This run uses the ASAP7 PDK with modified .lib files. The gates' delay, capacitance and power values were changed, so the results differ from those of the original ASAP7. The other PDK files (.lef, .gds, wire RC) are unchanged.

==> src/rtl/core_issue_ctrl_pkg.sv <==
// Shared issue-control types: register index, FSM state encodings, R0 constant
// and a small one-hot helper used by the pending-write scoreboard.
package core_issue_ctrl_pkg;

  localparam int NUM_REGS = 16;
  localparam int REG_W    = $clog2(NUM_REGS);

  typedef logic [REG_W-1:0] reg_num;
  typedef logic [1:0]       issue_state;

  localparam issue_state ISSUE_RUN      = 2'd0;
  localparam issue_state ISSUE_MUL_WAIT = 2'd1;
  localparam issue_state ISSUE_MEM_WAIT = 2'd2;

  // R0 is hardwired zero and is never tracked as pending
  localparam reg_num R0 = '0;

  // One-hot mask for register r, or all-zero when en is low
  function automatic logic [NUM_REGS-1:0] reg_onehot(input logic en, input reg_num r);
    logic [NUM_REGS-1:0] m;
    m = '0;
    if (en) m[r] = 1'b1;
    return m;
  endfunction

endpackage

==> src/rtl/core_issue_ctrl_if.sv <==
// Decode/writeback/execute/memory signals seen by the issue controller.
// master: the surrounding pipeline; slave: the issue controller.
interface core_issue_ctrl_if
  import core_issue_ctrl_pkg::*;
  ();

  logic                dec_valid;
  logic                dec_uses_ra;
  logic                dec_uses_rb;
  logic                dec_writeback;
  reg_num              dec_ra;
  reg_num              dec_rb;
  reg_num              dec_rd;
  logic                dec_mul;
  logic                dec_ldst;
  logic                wb_valid;
  reg_num              wb_rd;
  logic                branch_taken;
  logic                mem_ack;
  logic                issue;
  logic                stall;
  logic                flush;
  logic                mem_req;
  logic [NUM_REGS-1:0] scoreboard;

  modport master (
    output dec_valid, dec_uses_ra, dec_uses_rb, dec_writeback,
           dec_ra, dec_rb, dec_rd, dec_mul, dec_ldst,
           wb_valid, wb_rd, branch_taken, mem_ack,
    input  issue, stall, flush, mem_req, scoreboard
  );

  modport slave (
    input  dec_valid, dec_uses_ra, dec_uses_rb, dec_writeback,
           dec_ra, dec_rb, dec_rd, dec_mul, dec_ldst,
           wb_valid, wb_rd, branch_taken, mem_ack,
    output issue, stall, flush, mem_req, scoreboard
  );

endinterface

==> src/rtl/core_issue_ctrl_scoreboard.sv <==
// Pending-write scoreboard: one bit per architectural register, cleared by
// writeback commit and set by issue of a writing insn (set wins on the same
// index). Also produces the RAW/WAW hazard for the insn sitting in decode.
module core_issue_scoreboard
  import core_issue_ctrl_pkg::*;
  (
  input  logic                clk,
  input  logic                rst,
  input  logic                wb_valid_i,
  input  reg_num              wb_rd_i,
  input  logic                set_i,
  input  reg_num              set_rd_i,
  input  logic                dec_valid_i,
  input  logic                uses_ra_i,
  input  logic                uses_rb_i,
  input  logic                writeback_i,
  input  reg_num              ra_i,
  input  reg_num              rb_i,
  input  reg_num              rd_i,
  output logic                hazard_o,
  output logic [NUM_REGS-1:0] pending_o
);

  logic [NUM_REGS-1:0] pending_q;
  logic [NUM_REGS-1:0] pending_d;
  logic [NUM_REGS-1:0] sb_eff;
  logic [NUM_REGS-1:0] clr_mask;
  logic [NUM_REGS-1:0] set_mask;

  // A same-cycle commit already resolves its register; R0 is never marked pending
  always_comb begin
    clr_mask  = reg_onehot(wb_valid_i, wb_rd_i);
    set_mask  = reg_onehot(set_i && (set_rd_i != R0), set_rd_i);
    sb_eff    = pending_q & ~clr_mask;
    pending_d = sb_eff | set_mask;
    hazard_o  = dec_valid_i & ((uses_ra_i   & sb_eff[ra_i]) |
                               (uses_rb_i   & sb_eff[rb_i]) |
                               (writeback_i & sb_eff[rd_i]));
  end

  // Pending bits register; cleared on reset
  always_ff @(posedge clk) begin
    if (rst) pending_q <= '0;
    else     pending_q <= pending_d;
  end

  assign pending_o = pending_q;

endmodule

==> src/rtl/core_issue_ctrl.sv <==
// Issue sequencer between decode and execute: gates dispatch on scoreboard
// hazards, holds the front end during multi-cycle mul and outstanding memory
// accesses, and turns a taken branch into a one-cycle decode flush.
module core_issue_ctrl
  import core_issue_ctrl_pkg::*;
  #(
  parameter int MUL_LATENCY = 3
  ) (
  input  logic             clk,
  input  logic             rst,
  core_issue_ctrl_if.slave bus
);

  localparam int CNT_W = (MUL_LATENCY > 2) ? $clog2(MUL_LATENCY) : 1;
  localparam logic [CNT_W-1:0] CNT_INIT = CNT_W'(MUL_LATENCY - 1);
  localparam logic [CNT_W-1:0] CNT_ONE  = CNT_W'(1);
  localparam logic             MUL_MULTI = (MUL_LATENCY > 1);

  issue_state          state_q, state_d;
  logic [CNT_W-1:0]    cnt_q, cnt_d;
  logic                flush_q, flush_d;
  logic                mem_req_q, mem_req_d;
  logic                hazard;
  logic                issue;
  logic                stall;
  logic                in_run;
  logic [NUM_REGS-1:0] pending;

  core_issue_scoreboard u_sb (
    .clk         (clk),
    .rst         (rst),
    .wb_valid_i  (bus.wb_valid),
    .wb_rd_i     (bus.wb_rd),
    .set_i       (issue & bus.dec_writeback),
    .set_rd_i    (bus.dec_rd),
    .dec_valid_i (bus.dec_valid),
    .uses_ra_i   (bus.dec_uses_ra),
    .uses_rb_i   (bus.dec_uses_rb),
    .writeback_i (bus.dec_writeback),
    .ra_i        (bus.dec_ra),
    .rb_i        (bus.dec_rb),
    .rd_i        (bus.dec_rd),
    .hazard_o    (hazard),
    .pending_o   (pending)
  );

  // Dispatch and hold decisions; a taken branch suppresses the hold so the
  // wrong-path insn is flushed rather than kept in decode
  always_comb begin
    in_run = (state_q == ISSUE_RUN);
    issue  = ~rst & in_run & bus.dec_valid & ~hazard & ~bus.branch_taken & ~flush_q;
    stall  = ~rst & (~in_run | (hazard & ~bus.branch_taken));
  end

  // FSM next state, mul countdown and memory request
  always_comb begin
    state_d   = state_q;
    cnt_d     = cnt_q;
    mem_req_d = mem_req_q;
    flush_d   = bus.branch_taken;
    case (state_q)
      ISSUE_RUN: begin
        if (issue) begin
          if (bus.dec_mul && MUL_MULTI) begin
            state_d = ISSUE_MUL_WAIT;
            cnt_d   = CNT_INIT;
          end else if (bus.dec_ldst) begin
            state_d   = ISSUE_MEM_WAIT;
            mem_req_d = 1'b1;
          end
        end
      end
      ISSUE_MUL_WAIT: begin
        cnt_d = cnt_q - CNT_ONE;
        if (cnt_q == CNT_ONE) state_d = ISSUE_RUN;
      end
      ISSUE_MEM_WAIT: begin
        if (bus.mem_ack) begin
          mem_req_d = 1'b0;
          state_d   = ISSUE_RUN;
        end
      end
      default: begin
        state_d   = ISSUE_RUN;
        mem_req_d = 1'b0;
      end
    endcase
  end

  // Control registers; reset returns to RUN and drops any pending access
  always_ff @(posedge clk) begin
    if (rst) begin
      state_q   <= ISSUE_RUN;
      cnt_q     <= '0;
      flush_q   <= 1'b0;
      mem_req_q <= 1'b0;
    end else begin
      state_q   <= state_d;
      cnt_q     <= cnt_d;
      flush_q   <= flush_d;
      mem_req_q <= mem_req_d;
    end
  end

  assign bus.issue      = issue;
  assign bus.stall      = stall;
  assign bus.flush      = flush_q;
  assign bus.mem_req    = mem_req_q;
  assign bus.scoreboard = pending;

endmodule

==> src/flat_wrapper.sv <==
// flat-port wrapper written by rule: the top's interface ports become plain ports
module core_issue_ctrl_flat import core_issue_ctrl_pkg::*;
#(
  parameter int MUL_LATENCY = 3
  )
  (clk, rst, bus_dec_valid, bus_dec_uses_ra, bus_dec_uses_rb, bus_dec_writeback, bus_dec_ra, bus_dec_rb, bus_dec_rd, bus_dec_mul, bus_dec_ldst, bus_wb_valid, bus_wb_rd, bus_branch_taken, bus_mem_ack, bus_issue, bus_stall, bus_flush, bus_mem_req, bus_scoreboard);
  core_issue_ctrl_if bus_i ();
  input  logic clk;
  input  logic rst;
  input wire logic [$bits(bus_i.dec_valid)-1:0] bus_dec_valid;
  input wire logic [$bits(bus_i.dec_uses_ra)-1:0] bus_dec_uses_ra;
  input wire logic [$bits(bus_i.dec_uses_rb)-1:0] bus_dec_uses_rb;
  input wire logic [$bits(bus_i.dec_writeback)-1:0] bus_dec_writeback;
  input wire logic [$bits(bus_i.dec_ra)-1:0] bus_dec_ra;
  input wire logic [$bits(bus_i.dec_rb)-1:0] bus_dec_rb;
  input wire logic [$bits(bus_i.dec_rd)-1:0] bus_dec_rd;
  input wire logic [$bits(bus_i.dec_mul)-1:0] bus_dec_mul;
  input wire logic [$bits(bus_i.dec_ldst)-1:0] bus_dec_ldst;
  input wire logic [$bits(bus_i.wb_valid)-1:0] bus_wb_valid;
  input wire logic [$bits(bus_i.wb_rd)-1:0] bus_wb_rd;
  input wire logic [$bits(bus_i.branch_taken)-1:0] bus_branch_taken;
  input wire logic [$bits(bus_i.mem_ack)-1:0] bus_mem_ack;
  output wire logic [$bits(bus_i.issue)-1:0] bus_issue;
  output wire logic [$bits(bus_i.stall)-1:0] bus_stall;
  output wire logic [$bits(bus_i.flush)-1:0] bus_flush;
  output wire logic [$bits(bus_i.mem_req)-1:0] bus_mem_req;
  output wire logic [$bits(bus_i.scoreboard)-1:0] bus_scoreboard;
  assign bus_i.dec_valid = bus_dec_valid;
  assign bus_i.dec_uses_ra = bus_dec_uses_ra;
  assign bus_i.dec_uses_rb = bus_dec_uses_rb;
  assign bus_i.dec_writeback = bus_dec_writeback;
  assign bus_i.dec_ra = bus_dec_ra;
  assign bus_i.dec_rb = bus_dec_rb;
  assign bus_i.dec_rd = bus_dec_rd;
  assign bus_i.dec_mul = bus_dec_mul;
  assign bus_i.dec_ldst = bus_dec_ldst;
  assign bus_i.wb_valid = bus_wb_valid;
  assign bus_i.wb_rd = bus_wb_rd;
  assign bus_i.branch_taken = bus_branch_taken;
  assign bus_i.mem_ack = bus_mem_ack;
  assign bus_issue = bus_i.issue;
  assign bus_stall = bus_i.stall;
  assign bus_flush = bus_i.flush;
  assign bus_mem_req = bus_i.mem_req;
  assign bus_scoreboard = bus_i.scoreboard;
  core_issue_ctrl #(.MUL_LATENCY(MUL_LATENCY)) u_core (.clk(clk), .rst(rst), .bus(bus_i));
endmodule
==> config.mk <==
export PLATFORM = asap7
export DESIGN_NAME = core_issue_ctrl_flat
export DESIGN_NICKNAME = d
export VERILOG_FILES = /design/src/rtl/core_issue_ctrl_pkg.sv /design/src/rtl/core_issue_ctrl_if.sv /design/src/rtl/core_issue_ctrl_scoreboard.sv /design/src/rtl/core_issue_ctrl.sv /design/src/flat_wrapper.sv
export SDC_FILE = /design/constraint.sdc
export NUM_CORES = 1
export LEC_CHECK = 0
export ABC_AREA = 1
export BUFFER_PORTS_ARGS = -buffer_cell BUFx4_ASAP7_75t_R
export CORE_AREA = 2 2 11.9 12.1
export CORNER = TC
export CTS_CLUSTER_DIAMETER = 20
export DETAILED_ROUTE_END_ITERATION = 6
export DIE_AREA = 0 0 13.9 14.1
export PLACE_DENSITY = 0.51
export SLEW_MARGIN = 25
export SYNTH_ARGS = -nofsm -noshare
export SYNTH_HDL_FRONTEND = slang
export SYNTH_HIERARCHICAL = 1
export SYNTH_MINIMUM_KEEP_SIZE = 0
export SYNTH_SLANG_ARGS = --single-unit
export TC_NLDM_LIB_FILES = /design/modified/asap7sc7p5t_AO_RVT_TT_nldm_211120.lib /design/modified/asap7sc7p5t_INVBUF_RVT_TT_nldm_220122.lib /design/modified/asap7sc7p5t_OA_RVT_TT_nldm_211120.lib /design/modified/asap7sc7p5t_SIMPLE_RVT_TT_nldm_211120.lib /design/modified/asap7sc7p5t_SEQ_RVT_TT_nldm_220123.lib
==> constraint.sdc <==
# times in ps, capacitances in fF
create_clock -name clk -period 570 [get_ports clk]
set_input_delay 85.5 -clock clk [delete_from_list [all_inputs] [get_ports clk]]
set_output_delay 85.5 -clock clk [all_outputs]
set_load 5 [all_outputs]
==> asap7_excerpts/config.mk <==
# Some lines of asap7/config.mk
# The design's config.mk overrides what is set with ?=.
export DONT_USE_CELLS          = *x1p*_ASAP7* *xp*_ASAP7*
export DONT_USE_CELLS          += SDF* ICG*
export IO_PLACER_H             ?= M4
export IO_PLACER_V             ?= M5
export MIN_ROUTING_LAYER       ?= M2
export MIN_CLK_ROUTING_LAYER   ?= M4
export MAX_ROUTING_LAYER       ?= M7
==> asap7_excerpts/tech.lef <==
# Some lines of asap7/lef/asap7_tech_1x_201209.lef
LAYER M1
  TYPE ROUTING ;
  DIRECTION VERTICAL ;
  PITCH 0.036 ;
  WIDTH 0.018 ;
END M1
LAYER M2
  TYPE ROUTING ;
  DIRECTION HORIZONTAL ;
  WIDTH 0.018 ;
  PITCH 0.045 0.036 ;
END M2
LAYER M3
  TYPE ROUTING ;
  DIRECTION VERTICAL ;
  PITCH 0.036 ;
  WIDTH 0.018 ;
END M3
LAYER M4
  TYPE ROUTING ;
  DIRECTION HORIZONTAL ;
  PITCH 0.048 ;
  WIDTH 0.024 ;
END M4
LAYER M5
  TYPE ROUTING ;
  DIRECTION VERTICAL ;
  PITCH 0.048 ;
  WIDTH 0.024 ;
END M5
LAYER M6
  TYPE ROUTING ;
  DIRECTION HORIZONTAL ;
  PITCH 0.064 ;
  WIDTH 0.032 ;
END M6
LAYER M7
  TYPE ROUTING ;
  DIRECTION VERTICAL ;
  PITCH 0.064 ;
  WIDTH 0.032 ;
  TYPE ROUTING ;
  DIRECTION VERTICAL ;
END M7
# Some lines of asap7/lef/asap7sc7p5t_28_R_1x_220121a.lef
SITE asap7sc7p5t
  CLASS CORE ;
  SIZE 0.054 BY 0.270 ;
END asap7sc7p5t
==> asap7_excerpts/setRC.tcl <==
# Some lines of asap7/setRC.tcl
# kohm/um and fF/um, for estimates until the routed wires are extracted.
set_layer_rc -layer M2 -resistance 4.62311E-02 -capacitance 1.84542E-01
set_layer_rc -layer M3 -resistance 3.63251E-02 -capacitance 1.53955E-01
set_layer_rc -layer M4 -resistance 2.03083E-02 -capacitance 1.89434E-01
set_layer_rc -layer M5 -resistance 1.93005E-02 -capacitance 1.71593E-01
set_layer_rc -layer M6 -resistance 1.18619E-02 -capacitance 1.76146E-01
set_layer_rc -layer M7 -resistance 1.25311E-02 -capacitance 1.47030E-01
set_wire_rc -signal -resistance 3.23151E-02 -capacitance 1.73323E-01
set_wire_rc -clock -resistance 5.13971E-02 -capacitance 1.44549E-01
==> asap7_excerpts/modified/cells.lib <==
/* modified .lib: these are not the original PDK's values */
/* Excerpt of the modified library that the flow read. It holds, for a selection of cell families,
   the type with the most total area after synthesis. Some cells of the worst setup path after
   layout are included. Delay tables are given for some arcs of that path, cut to the rows and
   columns near its slews and loads. Further tables are examples, with their first few index points
   only. Units and nominal conditions, the same in each file, are given once. Other cells,
   attributes and tables are omitted. */
/* /design/modified/asap7sc7p5t_AO_RVT_TT_nldm_211120.lib (modified) */
library (asap7sc7p5t_AO_RVT_TT_nldm_211120) {
  delay_model : table_lookup;
  capacitive_load_unit (1,ff);
  leakage_power_unit : "1pW";
  time_unit : "1ps";
  voltage_unit : "1V";
  nom_voltage : 0.7;
  lu_table_template (delay_template_7x7_x1) {
    variable_1 : input_net_transition;
    variable_2 : total_output_net_capacitance;
  }
  power_lut_template (power_template_7x7_x1) {
    variable_1 : input_transition_time;
    variable_2 : total_output_net_capacitance;
  }
  cell (AO21x1_ASAP7_75t_R) {
    area : 0.08748;
    pin (Y) {
      direction : output;
      function : "(A1 * A2) + (B)";
      max_capacitance : 46.08;
      timing () {
        related_pin : "A1";
        timing_sense : positive_unate;
        timing_type : combinational;
        cell_rise (delay_template_7x7_x1) {
          index_1 ("20, 40, 80");
          index_2 ("0.72, 1.44");
          values ( \
            "13.0005, 15.1486", \
            "15.085, 17.2699", \
            "17.9856, 20.2359" \
          );
        }
      }
    }
    pin (A1) {
      direction : input;
      capacitance : 0.689471;
    }
    pin (A2) {
      direction : input;
      capacitance : 0.706825;
    }
    pin (B) {
      direction : input;
      capacitance : 0.707714;
    }
  }
  cell (AOI21x1_ASAP7_75t_R) {
    area : 0.11664;
    leakage_power () {
      value : 99.028;
    }
    pin (Y) {
      direction : output;
      function : "(!A1 * !B) + (!A2 * !B)";
      max_capacitance : 23.04;
      internal_power () {
        related_pin : "B";
        when : "(!A1 * !A2)";
        rise_power (power_template_7x7_x1) {
          index_1 ("5, 10, 20");
          index_2 ("0.36, 0.72, 1.44");
          values ( \
            "0.289169, 0.293669, 0.299159", \
            "0.28262, 0.288216, 0.293279", \
            "0.282321, 0.282251, 0.284008" \
          );
        }
      }
    }
    pin (A1) {
      direction : input;
      capacitance : 1.37952;
    }
    pin (A2) {
      direction : input;
      capacitance : 1.19448;
    }
    pin (B) {
      direction : input;
      capacitance : 1.40662;
    }
  }
}
/* /design/modified/asap7sc7p5t_INVBUF_RVT_TT_nldm_220122.lib (modified) */
library (asap7sc7p5t_INVBUF_RVT_TT_nldm_211120) {
  lu_table_template (delay_template_7x7_x1) {
    variable_1 : input_net_transition;
    variable_2 : total_output_net_capacitance;
  }
  power_lut_template (power_template_7x7_x1) {
    variable_1 : input_transition_time;
    variable_2 : total_output_net_capacitance;
  }
  cell (BUFx2_ASAP7_75t_R) {
    area : 0.0729;
    leakage_power () {
      value : 72.3058;
    }
    pin (Y) {
      direction : output;
      function : "A";
      max_capacitance : 92.16;
    }
    pin (A) {
      direction : input;
      capacitance : 0.528936;
    }
  }
  cell (BUFx4_ASAP7_75t_R) {
    area : 0.10206;
    pin (Y) {
      direction : output;
      function : "A";
      max_capacitance : 184.32;
      timing () {
        related_pin : "A";
        timing_sense : positive_unate;
        timing_type : combinational;
        cell_rise (delay_template_7x7_x1) {
          index_1 ("5, 10, 20");
          index_2 ("2.88, 5.76, 11.52, 23.04");
          values ( \
            "16.8687, 19.5843, 24.2174, 32.6993", \
            "18.0402, 20.8751, 25.4427, 33.9327", \
            "20.5737, 23.2776, 27.902, 36.393" \
          );
        }
      }
    }
    pin (A) {
      direction : input;
      capacitance : 0.533363;
    }
  }
  cell (INVx1_ASAP7_75t_R) {
    area : 0.04374;
    leakage_power () {
      value : 35.2996;
    }
    pin (Y) {
      direction : output;
      function : "!A";
      max_capacitance : 46.08;
      timing () {
        related_pin : "A";
        timing_sense : negative_unate;
        timing_type : combinational;
        cell_fall (delay_template_7x7_x1) {
          index_1 ("20, 40, 80");
          index_2 ("5.76, 11.52");
          values ( \
            "29.0818, 48.7189", \
            "36.8015, 56.3378", \
            "49.4996, 71.438" \
          );
        }
      }
      internal_power () {
        related_pin : "A";
        rise_power (power_template_7x7_x1) {
          index_1 ("5, 10, 20");
          index_2 ("0.72, 1.44");
          values ( \
            "0.162912, 0.167174", \
            "0.155758, 0.159779", \
            "0.153249, 0.155791" \
          );
        }
      }
    }
    pin (A) {
      direction : input;
      capacitance : 0.613729;
    }
  }
}
/* /design/modified/asap7sc7p5t_OA_RVT_TT_nldm_211120.lib (modified) */
library (asap7sc7p5t_OA_RVT_TT_nldm_211120) {
  lu_table_template (delay_template_7x7_x1) {
    variable_1 : input_net_transition;
    variable_2 : total_output_net_capacitance;
  }
  cell (OAI21x1_ASAP7_75t_R) {
    area : 0.11664;
    leakage_power () {
      value : 99.4604;
    }
    pin (Y) {
      direction : output;
      function : "(!A1 * !A2) + (!B)";
      max_capacitance : 46.08;
      timing () {
        related_pin : "A1";
        timing_sense : negative_unate;
        timing_type : combinational;
        cell_rise (delay_template_7x7_x1) {
          index_1 ("5, 10, 20");
          index_2 ("0.72, 1.44");
          values ( \
            "8.88518, 11.336", \
            "10.1898, 12.6652", \
            "12.8959, 15.4998" \
          );
        }
      }
    }
    pin (A1) {
      direction : input;
      capacitance : 0.990036;
    }
    pin (A2) {
      direction : input;
      capacitance : 0.847722;
    }
    pin (B) {
      direction : input;
      capacitance : 1.11311;
    }
  }
}
/* /design/modified/asap7sc7p5t_SIMPLE_RVT_TT_nldm_211120.lib (modified) */
library (asap7sc7p5t_SIMPLE_RVT_TT_nldm_211120) {
  lu_table_template (delay_template_7x7_x1) {
    variable_1 : input_net_transition;
    variable_2 : total_output_net_capacitance;
  }
  cell (AND2x2_ASAP7_75t_R) {
    area : 0.08748;
    leakage_power () {
      value : 143.795;
    }
    pin (Y) {
      direction : output;
      function : "(A * B)";
      max_capacitance : 92.16;
      timing () {
        related_pin : "B";
        timing_sense : positive_unate;
        timing_type : combinational;
        cell_fall (delay_template_7x7_x1) {
          index_1 ("5, 10, 20");
          index_2 ("1.44, 2.88");
          values ( \
            "12.9252, 15.0294", \
            "14.0746, 16.1905", \
            "16.5733, 18.6755" \
          );
        }
      }
    }
    pin (A) {
      direction : input;
      capacitance : 0.468826;
    }
    pin (B) {
      direction : input;
      capacitance : 0.510532;
    }
  }
  cell (NAND2x1_ASAP7_75t_R) {
    area : 0.08748;
    leakage_power () {
      value : 75.7255;
    }
    pin (Y) {
      direction : output;
      function : "(!A) + (!B)";
      max_capacitance : 46.08;
      timing () {
        related_pin : "A";
        timing_sense : negative_unate;
        timing_type : combinational;
        cell_rise (delay_template_7x7_x1) {
          index_1 ("40, 80");
          index_2 ("0.72, 1.44");
          values ( \
            "17.9185, 21.2691", \
            "24.5206, 29.2719" \
          );
        }
      }
    }
    pin (A) {
      direction : input;
      capacitance : 1.21793;
    }
    pin (B) {
      direction : input;
      capacitance : 1.21811;
    }
  }
  cell (NOR2x1_ASAP7_75t_R) {
    area : 0.08748;
    leakage_power () {
      value : 74.6771;
    }
    pin (Y) {
      direction : output;
      function : "(!A * !B)";
      max_capacitance : 46.08;
      timing () {
        related_pin : "A";
        timing_sense : negative_unate;
        timing_type : combinational;
        cell_rise (delay_template_7x7_x1) {
          index_1 ("10, 20");
          index_2 ("0.72, 1.44");
          values ( \
            "10.3724, 13.0921", \
            "12.6685, 15.6948" \
          );
        }
      }
    }
    pin (A) {
      direction : input;
      capacitance : 1.22166;
    }
    pin (B) {
      direction : input;
      capacitance : 1.24096;
    }
  }
  cell (OR3x1_ASAP7_75t_R) {
    area : 0.08748;
    leakage_power () {
      value : 88.9079;
    }
    pin (Y) {
      direction : output;
      function : "(A) + (B) + (C)";
      max_capacitance : 46.08;
      timing () {
        related_pin : "A";
        timing_sense : positive_unate;
        timing_type : combinational;
        cell_rise (delay_template_7x7_x1) {
          index_1 ("5, 10");
          index_2 ("0.72, 1.44, 2.88");
          values ( \
            "13.8369, 17.0196, 23.0679", \
            "15.5796, 18.7563, 24.8142" \
          );
        }
      }
    }
    pin (A) {
      direction : input;
      capacitance : 0.680235;
    }
    pin (B) {
      direction : input;
      capacitance : 0.636021;
    }
    pin (C) {
      direction : input;
      capacitance : 0.63635;
    }
  }
  cell (XOR2x2_ASAP7_75t_R) {
    area : 0.16038;
    leakage_power () {
      value : 126.826;
    }
    pin (Y) {
      direction : output;
      function : "(A * !B) + (!A * B)";
      max_capacitance : 92.16;
      timing () {
        related_pin : "A";
        timing_sense : positive_unate;
        timing_type : combinational;
        when : "!B";
        cell_rise (delay_template_7x7_x1) {
          index_1 ("5, 10");
          index_2 ("1.44, 2.88, 5.76");
          values ( \
            "16.3501, 19.123, 23.8753", \
            "17.2063, 19.9773, 24.7296" \
          );
        }
      }
    }
    pin (A) {
      direction : input;
      capacitance : 1.13263;
    }
    pin (B) {
      direction : input;
      capacitance : 1.1956;
    }
  }
}
/* /design/modified/asap7sc7p5t_SEQ_RVT_TT_nldm_220123.lib (modified) */
library (asap7sc7p5t_SEQ_RVT_TT_nldm_220123) {
  lu_table_template (delay_template_7x7) {
    variable_1 : input_net_transition;
    variable_2 : total_output_net_capacitance;
  }
  power_lut_template (passive_power_template_7x1) {
    variable_1 : input_transition_time;
  }
  cell (DFFHQNx1_ASAP7_75t_R) {
    area : 0.2916;
    leakage_power () {
      value : 181.492;
    }
    pin (QN) {
      direction : output;
      function : "IQN";
      max_capacitance : 46.08;
      timing () {
        related_pin : "CLK";
        timing_sense : non_unate;
        timing_type : rising_edge;
        cell_rise (delay_template_7x7) {
          index_1 ("5, 10, 20");
          index_2 ("0.72, 1.44");
          values ( \
            "35.6331, 39.3365", \
            "36.9446, 40.6522", \
            "39.4209, 43.1295" \
          );
        }
      }
    }
    pin (CLK) {
      direction : input;
      capacitance : 0.460494;
      internal_power () {
        when : "(!D * !QN)";
        fall_power (passive_power_template_7x1) {
          index_1 ("5, 10, 20");
          values ( \
            "0.682866, 0.678782, 0.671762" \
          );
        }
      }
    }
    pin (D) {
      direction : input;
      capacitance : 0.542057;
    }
    ff (IQN,IQNN) {
      clocked_on : "CLK";
      next_state : "!D";
    }
  }
}
Results with the modified .lib:
[Yosys cells after proc, flatten, opt, wreduce, memory -nomap -nowiden]
Cells that the tools add are included.
Word-level totals
  bits of input ports: 27
  register bits after elaboration: 22
  logic and storage cells: 81
Operators by class
  magnitude comparators: 6
  bitwise operators: 24
  reductions and logical operators: 9
  mux-type cells: 26
  add/sub/neg operators: 1
  eq/ne operators: 10
Operator list (count)
  two-way mux 16 bit: 2
  < comparator 4 x 5 -> 1 bit (second input constant): 4
  bitwise AND 16 bit: 1
  NOT 16 bit: 1
  OR 16 bit: 1
  two-way mux 2 bit: 7
  bitwise AND 1 bit: 12
  binary-select mux 1 bit (select 4 bit): 3
  two-way mux 1 bit: 9
  demux 1 bit (select 4 bit): 2
  greater-or-equal comparator 4 x 1 -> 1 bit (second input constant): 2
  != test 2 bit (second input constant): 4
  NOT 1 bit: 6
  one-hot mux 2 bit (3 select lines): 1
  AND reduction 5 bit: 1
  == test 2 x 1 -> 1 bit (second input constant): 2
  != test 2 x 1 -> 1 bit (second input constant): 2
  one-hot mux 2 bit (2 select lines): 1
  AND reduction 4 bit: 1
  nonzero test 4 bit: 1
  logical AND 1 bit: 3
  != test 3 bit (second input constant): 1
  OR 1 bit: 3
  one-hot mux 1 bit (3 select lines): 1
  5 further kinds: 5

[Longest topological paths before layout]
  depth in word-level cells: 21
  gate-level depth with buffers: 17

[Cells and area by module]
The synthesis kept the hierarchy.
By module, submodules not included
  core_issue_scoreboard: times used 1, cells an instance 214, area an instance 22.672 sq um
  core_issue_ctrl: times used 1, cells an instance 49, area an instance 5.774 sq um

[Worst setup path before layout]
Ideal clock, no wire load.
  path type: input to register
  start: input bus_wb_valid
  end: register u_core.u_sb.pending_q[11], in the netlist u_core/u_sb/pending_o[11]
  library setup time: 15.5 ps
  arrival time: 369.2 ps
  required time: 554.5 ps
  stages: 17
  setup slack: 185.3 ps
  buffers on the path: 1
  cells stage by stage: BUFx6f AND3x2 AO21x2 AOI21x1 NAND2x1 NAND2x1 AND2x2 OAI21x1 AND2x2 AOI21x1 NOR2x1 AND3x1 AND2x2 INVx1 OR3x1 OR3x1 AOI21x1
Between the ends
  cells in the longest elaborated chain, start to end: 17
  elaborated cells between the ends (all ways): 23
  classes of those cells: 8 x mux; 14 x bitwise; 1 x reduce/logical
Ends and longest elaborated chain
  start, declared: RTL line flat_wrapper.sv:19  | input wire logic [$bits(bus_i.wb_valid)-1:0] bus_wb_valid;
  two-way mux 16 bit *: RTL line core_issue_ctrl_pkg.sv:22  | if (en) m[r] = 1'b1;
  NOT 16 bit *: RTL line core_issue_ctrl_scoreboard.sv:34  | sb_eff = pending_q & ~clr_mask;
  bitwise AND 16 bit *: RTL line core_issue_ctrl_scoreboard.sv:34
  binary-select mux 1 bit (select 4 bit), on equally long branches: RTL line core_issue_ctrl_scoreboard.sv:36, core_issue_ctrl_scoreboard.sv:37
  two-way mux 1 bit, on equally long branches: RTL line core_issue_ctrl_scoreboard.sv:36, core_issue_ctrl_scoreboard.sv:37
  bitwise AND 1 bit, on equally long branches: RTL line core_issue_ctrl_scoreboard.sv:36, core_issue_ctrl_scoreboard.sv:37
  OR 1 bit: RTL line core_issue_ctrl_scoreboard.sv:36  | hazard_o = dec_valid_i & ((uses_ra_i & sb_eff[ra_i]) |
  OR 1 bit *: RTL line core_issue_ctrl_scoreboard.sv:37  | (uses_rb_i & sb_eff[rb_i]) |
  bitwise AND 1 bit *: RTL line core_issue_ctrl_scoreboard.sv:36
  via u_core.hazard: RTL line core_issue_ctrl.sv:23  | logic hazard;
  NOT 1 bit *: RTL line core_issue_ctrl.sv:51  | issue = ~rst & in_run & bus.dec_valid & ~hazard & ~bus.branch_taken & ~flush_q;
  bitwise AND 1 bit * (3 in a row): RTL line core_issue_ctrl.sv:51
  via bus_issue: RTL line flat_wrapper.sv:23  | output wire logic [$bits(bus_i.issue)-1:0] bus_issue;
  bitwise AND 1 bit *: RTL line core_issue_ctrl.sv:34  | .set_i (issue & bus.dec_writeback),
  logical AND 1 bit *: RTL line core_issue_ctrl_scoreboard.sv:33  | set_mask = reg_onehot(set_i && (set_rd_i != R0), set_rd_i);
  two-way mux 16 bit *: RTL line core_issue_ctrl_pkg.sv:22
  OR 16 bit *: RTL line core_issue_ctrl_scoreboard.sv:35  | pending_d = sb_eff | set_mask;
  end signal, assigned: RTL line core_issue_ctrl_scoreboard.sv:44  | else pending_q <= pending_d;
  end, declared: RTL line core_issue_ctrl_scoreboard.sv:24  | logic [NUM_REGS-1:0] pending_q;
Mark *: on every way through the listed nets, which the timed path passes. The rest lies on a longest branch. The select of a mux whose other input is x is not followed.
A chain may end at the register's enable or synchronous reset.

[Worst setup path after layout]
  start: input bus_dec_ra[0]
  end: output bus_issue
Between the ends
  cells in the longest elaborated chain, start to end: 10
Ends and longest elaborated chain
  start, declared: RTL line flat_wrapper.sv:14  | input wire logic [$bits(bus_i.dec_ra)-1:0] bus_dec_ra;
  binary-select mux 1 bit (select 4 bit): RTL line core_issue_ctrl_scoreboard.sv:36
  two-way mux 1 bit (not written as such): RTL line core_issue_ctrl_scoreboard.sv:36
  bitwise AND 1 bit: RTL line core_issue_ctrl_scoreboard.sv:36
  OR 1 bit: RTL line core_issue_ctrl_scoreboard.sv:36
  OR 1 bit: RTL line core_issue_ctrl_scoreboard.sv:37
  bitwise AND 1 bit: RTL line core_issue_ctrl_scoreboard.sv:36
  via u_core.hazard: RTL line core_issue_ctrl.sv:23
  NOT 1 bit: RTL line core_issue_ctrl.sv:51
  bitwise AND 1 bit (3 in a row): RTL line core_issue_ctrl.sv:51
  end, declared: RTL line flat_wrapper.sv:23
The timed path passes the listed nets, and every way through them passes these cells. The select of a mux whose other input is x is not followed.

[Cells and area after synthesis, for the excerpt's cell types]
Instances and area
  DFFHQNx1: count 22, area of all instances 6.415 sq um
  AOI21x1: count 53, area of all instances 6.182 sq um
  INVx1: count 45, area of all instances 1.968 sq um
  NAND2x1: count 21, area of all instances 1.837 sq um
  AND2x2: count 16, area of all instances 1.400 sq um
  AO21x1: count 16, area of all instances 1.400 sq um
  OAI21x1: count 11, area of all instances 1.283 sq um
  OR3x1: count 14, area of all instances 1.225 sq um
  BUFx2: count 6, area of all instances 0.437 sq um
  NOR2x1: count 3, area of all instances 0.262 sq um
  XOR2x2: count 1, area of all instances 0.160 sq um
  BUFx4: count 1, area of all instances 0.102 sq um
  types not in the excerpt (16): count 54, area of all instances 5.774 sq um
  total: count 263, area of all instances 28.446 sq um

[Slew, load and delay along the final worst setup path]
Loads are pin plus wire capacitance. Wire resistance can move a delay away from a plain table lookup.
Launch
  path type: input to output
  input arrival: 85.5 ps
Arc by arc
  BUFx4: pins A to Y, edge in and out rise to rise, input wire delay 0.0 ps, input transition 0.1 ps, load 14.12 fF, arc delay 24.1 ps, output arrival 109.7 ps
  INVx1: pins A to Y, edge in and out rise to fall, input wire delay 1.7 ps, input transition 28.6 ps, load 8.40 fF, arc delay 40.9 ps, output arrival 152.2 ps
  NAND2x1: pins A to Y, edge in and out fall to rise, input wire delay 1.1 ps, input transition 66.9 ps, load 1.36 fF, arc delay 26.1 ps, output arrival 179.4 ps
  AO21x1: pins A1 to Y, edge in and out rise to rise, input wire delay 0.3 ps, input transition 26.6 ps, load 1.42 fF, arc delay 15.7 ps, output arrival 195.4 ps
  NAND2x1: pins B to Y, edge in and out rise to fall, input wire delay 0.1 ps, input transition 11.2 ps, load 0.80 fF, arc delay 7.2 ps, output arrival 202.7 ps
  AND2x2: pins B to Y, edge in and out fall to fall, input wire delay 0.1 ps, input transition 7.8 ps, load 1.17 fF, arc delay 13.1 ps, output arrival 216.0 ps
  OAI21x1: pins A1 to Y, edge in and out fall to rise, input wire delay 0.1 ps, input transition 6.2 ps, load 0.86 fF, arc delay 9.7 ps, output arrival 225.8 ps
  AND2x2: pins A to Y, edge in and out rise to rise, input wire delay 0.1 ps, input transition 12.9 ps, load 1.28 fF, arc delay 14.3 ps, output arrival 240.2 ps
  AOI21x1: pins A2 to Y, edge in and out rise to fall, input wire delay 0.1 ps, input transition 7.5 ps, load 2.12 fF, arc delay 8.0 ps, output arrival 248.3 ps
  NOR2x1: pins A to Y, edge in and out fall to rise, input wire delay 0.2 ps, input transition 13.5 ps, load 1.41 fF, arc delay 13.9 ps, output arrival 262.4 ps
  AND3x1: pins C to Y, edge in and out rise to rise, input wire delay 0.1 ps, input transition 24.5 ps, load 1.16 fF, arc delay 19.7 ps, output arrival 282.1 ps
  BUFx4: pins A to Y, edge in and out rise to rise, input wire delay 0.1 ps, input transition 11.3 ps, load 5.53 fF, arc delay 20.4 ps, output arrival 302.6 ps
End of the path
  arrival time: 303.7 ps
  required time: 484.5 ps
  setup slack: 180.8 ps

Results with the modified .lib:
==> results.toml <==
[critical_path]
cp_max_fo = 11
path_delay_family = "simple AND/OR/NAND/NOR gates"
rrSetupSlack_ps = 258
cpMaxStageDelayCell = "INVx1"
slowest_delay_ps = 41
crit_start = "bus_dec_ra[0]"
cp_num_buf_inv = 3
crit_arrival_ps = 304
cp_cell_sequence = "BUFx4 -> INVx1 -> NAND2x1 -> AO21x1 -> NAND2x1 -> AND2x2 -> OAI21x1 -> AND2x2 -> AOI21x1 -> NOR2x1 -> AND3x1 -> BUFx4"
startpoint_type = "input pin"
r2r_start = "u_core/u_sb/pending_o[4]"
end_kind = "output pin"
r2r_cells = 15
crit_type = "in -> out"
r2r-end = "u_core/u_sb/pending_o[1]"
cp.required_ps = 485

[clock_tree]
cts.sinks = 22
cts.clk_slew.worst_paths_ps = 31
numCtsBuffers = 3
htreeDepth = 1
cts_tree = "done"
postCtsHoldBufs = 0
cts-resized-gates = 0
cts_buffer_depth = 2
root_buffer = "BUFx2"
cts_setup_buffers = 0
clock_latency_ps = 35

[pwr]
p_comb_share_pct = 33.3
clkPwrFrac_pct = 17.8
switching_power_uw = 37.6
peakVddDrop_v = 0.000914
power_leakage_nw = 23.1
seq_power_share_pct = 48.9
p_int_uw = 77.6
switching_share_pct = 32.6
power.density_nw_per_um2 = 3320

[cells_and_area]
antenna_cells = 0
area_growth_pct = 22.1
num-fill-cells = 535
regArea_um2 = 6.42
final_common_cell = "AOI21x1"
mostFrequentLayoutCells = "AOI21x1, BUFx4, INVx1"
final_cell_area_um2 = 34.7
finalNetCount = 332
drive_gt1_share_pct = 33.2
final_cells = 376
multi_input_area_um2 = 18.6
utilization_pct = 36.4

[sta]
hold_viol_final = 0
maxSlewViolCount = 0
setup_violations = 0
fin_crit_sh_pct = 68.3
fmax_ghz = 2.57
rsz0062_at_grt = "no"
postLayoutSetupSlackWorst_ps = 181
worst_pin_slew_ps = 86.2
relSlewSlack_pct = 73.1
fin_crit_ps = 389
skew_ps = 4.06
tns_ps = 0

[floorplanning]
ios = 47
die_w_um = 13.9
num_rows = 36
die_h_um = 14.1
start_util_pct = 29.8
die_area_um2 = 196
core_um2 = 95.5

[min_path]
hold_end = "u_core/bus.mem_req"
min_path_cells = 2
hp-class = "reg -> reg"
min_from = "u_core/bus.mem_req"

[placement]
gp_congestion = 0.576
dpl.hpwl_um = 615
dpl_cell_area_um2 = 34.4
place.port_buffers = 46
placed_cells = 372
pre_cts_ws_ps = 154

[yosys]
ys_types = 28
ys_seq_elements = 22
syn_inst = 263
synth_nets = 290
yosysWarnings = 34
synth_seq_area_share_pct = 22.6
syn-cell-area_um2 = 28.4
avgSynthCellArea_um2 = 0.108

[route]
via_per_inst = 6.08
drt_iter0_markers = 29
postRouteAntennaNets = 0
drt_wl_total_um = 722
dr_total_vias = 2285
drc = 0
firstDrtPassIters = 2
wire_per_inst_um = 1.92

[outcome]
status = "complete, no violations"

[global_routing]
grt-ovfl-total = 0
grt_max_degree = 22
grt_pass1_wl_mm = 1.12
grt_use_total_pct = 4.47
first_global_vias = 2227

[job]
cap_violations = 0
==> flip-flops by register name, indices dropped and copies added, names as in the netlist <==
register               flops
u_core/state_q             2
u_core/cnt_q               2
u_core/bus.flush           1
u_core/u_sb/pending_o     16
u_core/bus.mem_req         1
==> final cells by class <==
class / count / share of cell area (%)
clock buffers: 3 / 0.630
clock inverters: 1 / 0.210
inverters: 56 / 7.60
multi-input cells: 176 / 53.5
flip-flops and latches: 22 / 18.5
well taps: 72 / 6.05
repair buffers: 46 / 13.5
==> worst max-delay path by stage <==
stage / endpoint / slack (ps) / depth (start not counted)
final: bus_issue / 181 / 12
after global routing: bus_issue / 172 / 12
after CTS: bus_issue / 181 / 12
after detailed placement: u_core/u_sb/pending_o[1] / 154 / 16
after global placement: u_core/u_sb/pending_o[1] / 152 / 16
after floorplan: u_core/u_sb/pending_o[11] / 185 / 17
==> metrics by stage <==
step	power (mW)	hold WS [ps]
floorplan	0.0891	45.1
global placement	0.0973	46.9
detailed placement	0.0971	47.3
CTS	0.116	46.6
global route	0.119	47.8
finish	0.115	46.5
==> power by group through the flow <==
stage	logic, mW	clock network (mW)	registers (mW)
detailed placement	0.0384	0	0.0588
floorplan	0.0304	0	0.0587
global placement	0.0385	0	0.0588
CTS	0.0385	0.0212	0.0564
finish	0.0383	0.0205	0.0564
global route	0.0401	0.0223	0.0564
==> cells by family after synthesis <==
kind of cell,count (synthesis),share of synthesized area (%)
compound gates,101,40.5
simple gates,74,24.3
buf+inv,65,12.1
flops,22,22.6
xor+xnor,1,0.564
==> tightest hold or removal path, delay by kind of cell, from the launching register on <==
kind,cells,cell delay (ps)
flip-flops,1,43
AO/OA/AOI/OAI,2,18
==> metal layers <==
metal	GRT usage (%)	vias to the layer above	wire, µm
M2	9.53	1198	285
M7	0	-	0
M5	1.29	0	32
M6	0	0	0
M3	9.19	105	347
M4	1.62	33	56
M1	-	949	-
==> cells in the mapped netlist <==
cell      instances  area share (%)
NAND2x2           1            0.51
AND2x2           16             4.9
INVx2             9             1.8
OA21x2            5             1.8
AOI21x1          53              22
INVx3             2            0.51
BUFx4f            1            0.41
INVx1            45             6.9
AO21x1           16             4.9
BUFx6f            1            0.51
BUFx4             1            0.36
NOR2x1            3            0.92
AO31x2            2             1.6
DFFHQNx1         22              23
AO21x2           11             3.9
XOR2x2            1            0.56
OAI21x1          11             4.5
NAND2x1          21             6.5
NAND3x1           2             1.1
AND5x1            1            0.41
AOI211x1          2             1.2
OR3x1            14             4.3
AND3x2            2            0.72
BUFx2             6             1.5
OR5x1             2            0.82
AND3x1           10             3.1
AOI221x1          1            0.72
AND2x4            2             1.0
No activity file was read; power rests on OpenSTA's default activity.
